### src/rtl/cpri_bram_pkg.sv
// cpri_bram_pkg
//   Shared definitions for the CPRI block-RAM read controller:
//   - state_e        : burst sequencer states
//   - RD_LAT_DEFAULT : read latency of the RAM (1 RAM stage + 2 output registers)
package cpri_bram_pkg;

  typedef enum logic [1:0] {
    ST_IDLE  = 2'd0,
    ST_ISSUE = 2'd1,
    ST_DRAIN = 2'd2
  } state_e;

  localparam int RD_LAT_DEFAULT = 3;

endpackage : cpri_bram_pkg

### src/rtl/cpri_rd_fifo.sv
// cpri_rd_fifo
//   Synchronous return buffer carrying {last, data} words from the RAM read
//   pipeline to the stream output. The head word is presented combinationally
//   from storage, so it stays stable until it is popped.
//   Ports:
//     clk, rst_n           : clock, async active-low reset
//     push, push_data,
//     push_last            : write side
//     pop                  : remove head word
//     head_data, head_last : current head word
//     count, full, empty   : occupancy status
module cpri_rd_fifo #(
  parameter int DATA_WIDTH = 256,
  parameter int FIFO_DEPTH = 8
) (
  input  logic                          clk,
  input  logic                          rst_n,
  input  logic                          push,
  input  logic [DATA_WIDTH-1:0]         push_data,
  input  logic                          push_last,
  input  logic                          pop,
  output logic [DATA_WIDTH-1:0]         head_data,
  output logic                          head_last,
  output logic [$clog2(FIFO_DEPTH):0]   count,
  output logic                          full,
  output logic                          empty
);

  localparam int PW = $clog2(FIFO_DEPTH);
  localparam logic [PW-1:0] PTR_ONE   = PW'(1);
  localparam logic [PW:0]   CNT_ONE   = (PW + 1)'(1);
  localparam logic [PW:0]   CNT_FULL  = (PW + 1)'(FIFO_DEPTH);

  logic [DATA_WIDTH:0] mem_r [FIFO_DEPTH];
  logic [PW-1:0]       wr_ptr_r;
  logic [PW-1:0]       rd_ptr_r;
  logic [PW:0]         count_r;
  logic                wr_en_s;
  logic                rd_en_s;

  assign full    = (count_r == CNT_FULL);
  assign empty   = (count_r == {(PW + 1){1'b0}});
  assign count   = count_r;
  assign wr_en_s = push & ~full;
  assign rd_en_s = pop & ~empty;
  assign {head_last, head_data} = mem_r[rd_ptr_r];

  // Payload storage; contents are don't-care until written, so no reset.
  always_ff @(posedge clk) begin
    if (wr_en_s) begin
      mem_r[wr_ptr_r] <= {push_last, push_data};
    end
  end

  // Pointers and occupancy; simultaneous push and pop leaves count unchanged.
  always_ff @(posedge clk or negedge rst_n) begin
    if (!rst_n) begin
      wr_ptr_r <= {PW{1'b0}};
      rd_ptr_r <= {PW{1'b0}};
      count_r  <= {(PW + 1){1'b0}};
    end else begin
      if (wr_en_s) begin
        wr_ptr_r <= wr_ptr_r + PTR_ONE;
      end
      if (rd_en_s) begin
        rd_ptr_r <= rd_ptr_r + PTR_ONE;
      end
      case ({wr_en_s, rd_en_s})
        2'b10:   count_r <= count_r + CNT_ONE;
        2'b01:   count_r <= count_r - CNT_ONE;
        default: count_r <= count_r;
      endcase
    end
  end

  cpri_rd_fifo_chk u_chk (
    .clk   (clk),
    .rst_n (rst_n),
    .push  (push),
    .full  (full)
  );

endmodule : cpri_rd_fifo

### src/rtl/cpri_rd_fifo_chk.sv
// cpri_rd_fifo_chk
//   Simulation checker for the return buffer.
//   Ports: clk, rst_n (async active-low), push (write request), full (buffer full).
module cpri_rd_fifo_chk (
  input logic clk,
  input logic rst_n,
  input logic push,
  input logic full
);

  // A push into a full buffer means the issue credit rule has been broken.
  ap_no_overflow : assert property (@(posedge clk) disable iff (!rst_n) !(push && full));

endmodule : cpri_rd_fifo_chk

### src/rtl/cpri_bram_rd_ctrl.sv
// cpri_bram_rd_ctrl
//   Reads a burst of words from a block RAM with a fixed read latency and
//   streams them out through a valid/ready interface. Reads are issued only
//   while the words already in flight plus the words buffered fit in the
//   return FIFO, so backpressure never loses data.
//   Ports:
//     clk, rst_n                : clock (also the RAM read clock), async active-low reset
//     start, base_addr, length  : burst request (length 0..NUMWORDS)
//     rdaddress, rden, ram_q    : RAM read port
//     m_data, m_valid, m_last,
//     m_ready                   : output stream
//     busy, done, err_start     : status (done / err_start are one-cycle pulses)
module cpri_bram_rd_ctrl
  import cpri_bram_pkg::*;
#(
  parameter int DATA_WIDTH = 256,
  parameter int NUMWORDS   = 256,
  parameter int RD_LAT     = RD_LAT_DEFAULT,
  parameter int FIFO_DEPTH = 8,
  localparam int AW        = $clog2(NUMWORDS)
) (
  input  logic                  clk,
  input  logic                  rst_n,
  input  logic                  start,
  input  logic [AW-1:0]         base_addr,
  input  logic [AW:0]           length,
  output logic [AW-1:0]         rdaddress,
  output logic                  rden,
  input  logic [DATA_WIDTH-1:0] ram_q,
  output logic [DATA_WIDTH-1:0] m_data,
  output logic                  m_valid,
  output logic                  m_last,
  input  logic                  m_ready,
  output logic                  busy,
  output logic                  done,
  output logic                  err_start
);

  localparam int FCW = $clog2(FIFO_DEPTH) + 1;
  localparam int CW  = FCW + 1;
  localparam logic [AW-1:0] ADDR_ONE  = AW'(1);
  localparam logic [AW-1:0] ADDR_LAST = AW'(NUMWORDS - 1);
  localparam logic [AW:0]   LEN_ONE   = (AW + 1)'(1);
  localparam logic [CW-1:0] CREDIT    = CW'(FIFO_DEPTH);

  logic [1:0]            rst_sync_r;
  logic                  rst_i_n;
  state_e                state_r;
  state_e                next_state_s;
  logic [AW-1:0]         addr_r;
  logic [AW:0]           rem_r;
  logic [RD_LAT-1:0]     vs_r;
  logic [RD_LAT-1:0]     ls_r;
  logic                  done_r;
  logic                  err_r;
  logic                  rden_s;
  logic                  accept_s;
  logic                  zero_start_s;
  logic                  err_s;
  logic                  last_pop_s;
  logic                  pop_s;
  logic [CW-1:0]         outstanding_s;
  logic [CW-1:0]         credit_sum_s;
  logic                  credit_ok_s;
  logic [FCW-1:0]        fifo_count_s;
  logic                  fifo_full_s;
  logic                  fifo_empty_s;
  logic [DATA_WIDTH-1:0] head_data_s;
  logic                  head_last_s;

  // Reset synchronizer: asserts immediately, releases on a clock edge.
  always_ff @(posedge clk or negedge rst_n) begin
    if (!rst_n) begin
      rst_sync_r <= 2'b00;
    end else begin
      rst_sync_r <= {rst_sync_r[0], 1'b1};
    end
  end

  assign rst_i_n = rst_sync_r[1];

  // Words in flight = set bits of the valid-tracking shift register.
  always_comb begin
    outstanding_s = {CW{1'b0}};
    for (int i = 0; i < RD_LAT; i++) begin
      outstanding_s = outstanding_s + CW'(vs_r[i]);
    end
  end

  assign credit_sum_s = outstanding_s + CW'(fifo_count_s);
  assign credit_ok_s  = (credit_sum_s < CREDIT) & ~fifo_full_s;
  assign pop_s        = ~fifo_empty_s & m_ready;

  // Sequencer state register.
  always_ff @(posedge clk or negedge rst_i_n) begin
    if (!rst_i_n) begin
      state_r <= ST_IDLE;
    end else begin
      state_r <= next_state_s;
    end
  end

  // Next-state and per-cycle control decode.
  always_comb begin
    next_state_s = state_r;
    rden_s       = 1'b0;
    accept_s     = 1'b0;
    zero_start_s = 1'b0;
    err_s        = 1'b0;
    last_pop_s   = 1'b0;
    case (state_r)
      ST_IDLE: begin
        if (start) begin
          if (length != {(AW + 1){1'b0}}) begin
            accept_s     = 1'b1;
            next_state_s = ST_ISSUE;
          end else begin
            zero_start_s = 1'b1;
            next_state_s = ST_IDLE;
          end
        end else begin
          next_state_s = ST_IDLE;
        end
      end
      ST_ISSUE: begin
        err_s = start;
        if (credit_ok_s) begin
          rden_s = 1'b1;
          if (rem_r == LEN_ONE) begin
            next_state_s = ST_DRAIN;
          end else begin
            next_state_s = ST_ISSUE;
          end
        end else begin
          next_state_s = ST_ISSUE;
        end
      end
      ST_DRAIN: begin
        err_s = start;
        if (pop_s && head_last_s) begin
          last_pop_s   = 1'b1;
          next_state_s = ST_IDLE;
        end else begin
          next_state_s = ST_DRAIN;
        end
      end
      default: begin
        next_state_s = ST_IDLE;
      end
    endcase
  end

  // Burst address/count, in-flight tracking and status pulses.
  always_ff @(posedge clk or negedge rst_i_n) begin
    if (!rst_i_n) begin
      addr_r <= {AW{1'b0}};
      rem_r  <= {(AW + 1){1'b0}};
      vs_r   <= {RD_LAT{1'b0}};
      ls_r   <= {RD_LAT{1'b0}};
      done_r <= 1'b0;
      err_r  <= 1'b0;
    end else begin
      if (accept_s) begin
        addr_r <= base_addr;
        rem_r  <= length;
      end else if (rden_s) begin
        addr_r <= (addr_r == ADDR_LAST) ? {AW{1'b0}} : addr_r + ADDR_ONE;
        rem_r  <= rem_r - LEN_ONE;
      end else begin
        addr_r <= addr_r;
        rem_r  <= rem_r;
      end
      // The last tag travels alongside its read so the FIFO marks it.
      vs_r[0] <= rden_s;
      ls_r[0] <= rden_s & (rem_r == LEN_ONE);
      for (int i = 1; i < RD_LAT; i++) begin
        vs_r[i] <= vs_r[i-1];
        ls_r[i] <= ls_r[i-1];
      end
      done_r <= zero_start_s | last_pop_s;
      err_r  <= err_s;
    end
  end

  cpri_rd_fifo #(
    .DATA_WIDTH (DATA_WIDTH),
    .FIFO_DEPTH (FIFO_DEPTH)
  ) u_fifo (
    .clk       (clk),
    .rst_n     (rst_i_n),
    .push      (vs_r[RD_LAT-1]),
    .push_data (ram_q),
    .push_last (ls_r[RD_LAT-1]),
    .pop       (pop_s),
    .head_data (head_data_s),
    .head_last (head_last_s),
    .count     (fifo_count_s),
    .full      (fifo_full_s),
    .empty     (fifo_empty_s)
  );

  assign rdaddress = addr_r;
  assign rden      = rden_s;
  assign m_data    = head_data_s;
  assign m_valid   = ~fifo_empty_s;
  assign m_last    = ~fifo_empty_s & head_last_s;
  assign busy      = (state_r != ST_IDLE);
  assign done      = done_r;
  assign err_start = err_r;

endmodule : cpri_bram_rd_ctrl

### config.mk
export PLATFORM = ihp-sg13g2
export DESIGN_NAME = cpri_bram_rd_ctrl
export DESIGN_NICKNAME = d
export VERILOG_FILES = /design/src/rtl/cpri_bram_pkg.sv /design/src/rtl/cpri_rd_fifo.sv /design/src/rtl/cpri_rd_fifo_chk.sv /design/src/rtl/cpri_bram_rd_ctrl.sv
export SDC_FILE = /design/constraint.sdc
export NUM_CORES = 2
export LEC_CHECK = 0
export BUFFER_PORTS_ARGS = -buffer_cell sg13g2_buf_2
export CORE_MARGIN = 20
export CORE_UTILIZATION = 60
export DETAILED_ROUTE_END_ITERATION = 10
export PLACE_DENSITY = 0.93
export SETUP_SLACK_MARGIN = 0.1
export SYNTH_ARGS = -nofsm -noshare
export SYNTH_HDL_FRONTEND = slang
export SYNTH_SLANG_ARGS = --single-unit
### constraint.sdc
create_clock -name clk -period 1.86 [get_ports clk]
set_clock_uncertainty 0.1 [all_clocks]
set_input_delay 0.279 -clock clk [delete_from_list [all_inputs] [get_ports clk]]
set_output_delay 0.279 -clock clk [all_outputs]
set_load 0.05 [all_outputs]
=== Word-level counts from Yosys, hierarchy flattened ===
Memory sizes are Yosys's and may differ from the RTL's.
Cells that the tools add are included.

* $lt $le $gt $ge: 1
* Equality and inequality tests: 7
* Reductions and logical operators: 8
* $add $sub $neg: 9
* Mux-type cells: 25
* Bitwise logic cells: 9

{| class="wikitable"
|+ Operators by type and width
! cell !! count
|-
| 2-to-1 mux 8 bit || 3
|-
| 2-to-1 mux 9 bit || 2
|-
| 2-to-1 mux 1 bit || 14
|-
| equality test 9 x 1 -> 1 bit (second input constant) || 1
|-
| nonzero test 9 bit || 1
|-
| subtractor 9 x 1 -> 9 bit (second input constant) || 1
|-
| adder 8 x 1 -> 8 bit (second input constant) || 1
|-
| equality test 8 bit (second input constant) || 1
|-
| 2-to-1 mux 2 bit || 4
|-
| case mux 4 bit (2 select lines) || 1
|-
| adder 3 x 1 -> 3 bit (second input constant) || 2
|-
| bitwise AND 1 bit || 6
|-
| case mux 2 bit (3 select lines) || 1
|-
| nonzero test 2 bit || 3
|-
| adder 3 x 4 -> 5 bit || 1
|-
| < comparator 5 x 4 -> 1 bit (second input constant) || 1
|-
| adder 4 x 1 -> 4 bit (second input constant) || 1
|-
| equality test 2 x 1 -> 1 bit (second input constant) || 2
|-
| equality test 2 bit (second input constant) || 2
|-
| equality test 4 bit (second input constant) || 1
|-
| zero test 4 bit || 1
|-
| subtractor 4 x 1 -> 4 bit (second input constant) || 1
|-
| adder 2 x 1 -> 3 bit || 1
|-
| adder 1 x 1 -> 2 bit || 1
|-
| other kinds (5) || 6
|}

* Bits in writable memories: 2,056
* Output and inout port bits: 270
* Flip-flop bits (word level): 39
* Memories kept: 1
* Logic and storage cells: 71
* Input port bits: 277

{| class="wikitable"
|+ Memories
! name !! words !! width !! read ports !! clocked after memory_dff !! wr ports !! line !! RTL
|-
| u_fifo.mem_r || 8 || 257 || 1 || 0 || 1 || cpri_rd_fifo.sv:34 || <nowiki>logic [DATA_WIDTH:0] mem_r [FIFO_DEPTH];</nowiki>
|}

=== Logic depth before layout (Yosys ltp) ===
* Word-level depth: 9
* Gate-level depth with buffers: 11
* Mapped depth without buffers: 6

=== Modules after synthesis ===
Synthesis repeated with hierarchy kept, for this count alone.

* Cells, all modules: 5,814
* Area, all modules: 180,481.9 um2

{| class="wikitable"
|+ Modules (own cells, without submodules)
! module !! cells each !! area an instance (um2) !! instances
|-
| cpri_rd_fifo || 5,607 || 177,277.7 || 1
|-
| cpri_bram_rd_ctrl || 207 || 3,204.2 || 1
|}

=== Least setup slack after synthesis ===
OpenSTA, ideal clock, no wires.

* Kind: flip-flop to output port
* Start point: register u_fifo.rd_ptr_r[0]
* End point: output port m_data[219]
* Arrival: 1,187 ps
* Slack: 294 ps
* Stages on the path, launching flop included: 6
* Data required time: 1,481 ps
* Buffers on the path: 3
* Path through: dfrbpq_1 -> buf_4 -> buf_2 -> buf_2 -> mux4_1 -> mux2_1

* Longest elaborated chain between the ends: 1

{| class="wikitable"
|+ RTL lines
! item !! line !! RTL
|-
| from (decl) || cpri_rd_fifo.sv:36 || <nowiki>logic [PW-1:0] rd_ptr_r;</nowiki>
|-
| from (signal assigned) || cpri_rd_fifo.sv:59 || <nowiki>rd_ptr_r <= {PW{1'b0}};</nowiki>
|-
| from (signal assigned) || cpri_rd_fifo.sv:66 || <nowiki>rd_ptr_r <= rd_ptr_r + PTR_ONE;</nowiki>
|-
| memory read (8 x 257 bit) || -- ||
|-
| to (decl) || cpri_bram_rd_ctrl.sv:30 || <nowiki>output logic [DATA_WIDTH-1:0] m_data,</nowiki>
|}

No other way between the ends.

=== Worst setup path after layout ===
* Start point: register u_fifo.rd_ptr_r[0]
* End point: output port m_data[162]

The elaborated chain is that of the path after synthesis.

==> metrics <==
GR Overflow Total 0; WP data arrival 1.75 ns; Die Y 584 µm; initial antenna violation count 9; antenna viol nets, final 0; critical path launch point type flop; vias in the first global route 67.6k; Post-Route WL 559 mm; fraction of the mapped netlist area in simple logic gates 0.00652; largest net degree at the start of global routing 17; Layout fillers 7027; cell row count 143; count leader, synth mux2_1; starting density of the core 0.604; worst path required time 1.48 ns; Metal2 Routed Length 282 mm; max cap viols 0; Total GRT Usage 0.168; XOR/XNOR Fraction of Synth Area 0.000572; Worst Hold Class flop to flop; Synth warnings 1; Metal4 wire length 87.4 mm; FMAX 469 MHz; fin crit period 2.13 ns; # IOs 547; WHS 0.109 ns; status finished, violations left; total die area 341000 µm²; area of the multi-input gates 63800 µm²; crit-path max cell delay 0.23 ns; Post-DP HPWL 248 mm; Worst path top cell family by delay buffers and inverters; largest family of logic cells by synthesized area multiplexers; CTS H-tree lvls 6; routability cong. 0.563; maximum clock path buffer count 4; worst skew pair latency 0.46 ns; switch share 0.300; die width 584 µm; Seq/Total Area, Yosys 0.578; cell internal pwr 182 mW; mux cell area share after synthesis 0.347; clock network fraction of total power 0.171; Clock transition at path regs 0.03 ns; headroom to the max-slew limit 0.838; endpoint class of the critical path output pin; final period utilization 1.15; max-slew violations 0; power per cell area 1090 nW/µm²; CTS tree done; final setup violation count 562; critical path type flop to output pin; Leak 6590 nW; Syn Inst Count 5824; Metal3 Routed Length 188 mm; Post-synth top flop dfrbpq_1; Crit path top cell by count buf_16; CTS Buf Count 343; wire length of the first global-routing pass 649 mm; top cell type's share of synthesized area 0.578; Compound-Gate Fraction of Synth Area 0.00374; FF/Latch Area 103000 µm²; cell taking the most area after synthesis dfrbpq_1; Final nets 9717; Slew @ Worst Pin 0.407 ns; Yosys cell types 40; clock sinks 2095; critical path cell sequence buf_16, buf_16, buf_16, buf_16, buf_16, buf_8, mux4_1, mux2_1, buf_8; peak supply drop 0.0338 V; CORE AREA 294000 µm²; syn_area_per_cell 30.5 µm²; total number of vias 74.8k; Setup WS post-layout -0.271 ns; failing checks max-fanout violations, negative setup slack; PortBufs 546; endpoints failing hold 0; Root Buffer buf_16; vias per cell 7.91; P_sw 78.0 mW; RSZ-0062 raised after global routing true; slowest stage cell, crit path mux4_1; Synth top cells by count mux2_1 (2314), dfrbpq_1 (2095), mux4_1 (514), buf_1 (333), buf_8 (153); Detailed Route Iter0 Violations 9473; largest cells by area after synthesis dfrbpq_1 (58%), mux2_1 (24%), mux4_1 (11%); drc violations 0; Tapcell Cnt 0; Critical Path Fanout Max 8; WP buf/inv 7; Area Overhead vs Synth 34.1%; pins over their fanout limit 1; drt pass-1 iters 7; Logic pwr share 0.423; fraction of layout cells with a size suffix above 1 0.202; Yosys reg bits 2095; Synth Cell Area 178000 µm²; pre-CTS WS -0.383 ns; Seq pwr share 0.405; WL/cell 59.0 µm
## cell type report
| type | instances | area share |
|---|---|---|
| multi-input combinational | 3014 | 0.268 |
| inverter | 21 | 0.000503 |
| clock inverter | 1 | 0.0000229 |
| clock buffer | 361 | 0.0688 |
| tie | 2057 | 0.0627 |
| timing repair buffer | 1908 | 0.169 |
| antenna | 4 | 0.0000915 |
| sequential | 2095 | 0.431 |
## routing by layer
| layer | up-vias | track usage | share of wire |
|---|---|---|---|
| Metal4 | 186 | 0.0249 | 0.16 |
| Metal2 | 38600 | 0.459 | 0.51 |
| Metal3 | 7106 | 0.213 | 0.34 |
| Metal1 | 28900 | - | - |
| Metal5 | - | 0 | 0.0015 |
## worst paths after layout
path / slack (ns) / startpoint / end / depth (start not counted)
setup / recovery: -0.27 / u_fifo.rd_ptr_r[0] / m_data[162] / 9
hold / removal: 0.11 / ls_r[1] / ls_r[2] / 0
setup reg to reg: -0.13 / u_fifo.count[0] / u_fifo.mem_r[0][188] / 13
hold reg to reg: 0.11 / ls_r[1] / ls_r[2] / 0
max in group asynchronous: 0.86 / rst_sync_r[1] / u_fifo.rd_ptr_r[0] / 1
min in group asynchronous: 0.27 / rst_n / rst_sync_r[0] / 2
## through the flow
step / area [µm²] / util / std cells / total power, mW / TNS [ns]
finish: 238000 / 0.810 / 9461 / 260 / -48.54
global route: 238000 / 0.810 / 9461 / 264 / -224.53
CTS: 223000 / 0.758 / 9147 / 233 / -95.34
detailed placement: 196000 / 0.667 / 8461 / 178 / -21.21
global placement: 196000 / 0.667 / 8457 / 174 / -4.18
floorplan: 192000 / - / 7880 / 157 / 0
## cell families (layout without fill, tap and decap cells)
kind of cell	count (synthesis)	after routing
multiplexers	2828	2828
XOR/XNOR	7	7
buffers and inverters	714	2291
flip-flops	2095	2095
other	1	2061
AND/OR/NAND/NOR	120	120
AO/OA/AOI/OAI	59	59
## power by group through the flow
stage	Sequential [mW]	Combinational [mW]	Clock [mW]
2_1_floorplan	97.5	59.8	0
3_3_place_gp	99.7	74.6	0
3_5_place_dp	101	76.3	0
4_1_cts	102	88.4	42.4
5_1_grt	106	113	45.5
6_report	105	110	44.6
## worst reg2reg max path, stage by stage (launching register included)
cell and delay (ns):
dfrbpq_2 0.23, nand2b_2 0.12, o21ai_1 0.13, buf_4 0.13, buf_8 0.08, buf_8 0.07
nor4_2 0.20, buf_2 0.14, buf_8 0.09, buf_8 0.08, buf_16 0.08, buf_1 0.12
buf_1 0.11, mux2_1 0.20
## cell usage in the layout, fill, tap and decap left out, drive strengths merged
| cell type | instances |
|---|---|
| xor2 | 1 |
| mux4 | 514 |
| nor4 | 11 |
| nor3 | 13 |
| and4 | 3 |
| o21ai | 19 |
| xnor2 | 6 |
| nand2b | 8 |
| nand3b | 1 |
| a21oi | 13 |
| nand2 | 16 |
| a21o | 13 |
| or4 | 2 |
| and3 | 4 |
| tiehi | 2057 |
| buf | 1993 |
| nand3 | 14 |
| nor2b | 2 |
| dlygate4sd3 | 276 |
| nor2 | 25 |
| antennanp | 4 |
| nand4 | 5 |
| or2 | 5 |
| dfrbpq | 2095 |
| and2 | 10 |
| inv | 22 |
| or3 | 1 |
| a221oi | 14 |
| mux2 | 2314 |
## flip-flops by register name, indices dropped and copies added (netlist names)
| signal | count |
|---|---|
| u_fifo.mem_r | 2056 |
| rem_r | 9 |
| rdaddress | 8 |
| u_fifo.count | 4 |
| ls_r | 3 |
| u_fifo.rd_ptr_r | 3 |
| u_fifo.wr_ptr_r | 3 |
| vs_r | 3 |
| rst_sync_r | 2 |
| state_r | 2 |
| done | 1 |
| err_start | 1 |
## what timing repair did
action | in CTS | in global routing
hold buffers | 276 | 0
pin swaps | 2 | 6
setup buffers | 48 | 311
setup endpoints to repair | 1681 | 2074
cloned | 0 | 0
resized for setup | 729 | 1110
endpoints found under the hold margin | 2074 | 0
No activity file was read; power rests on OpenSTA's default activity.
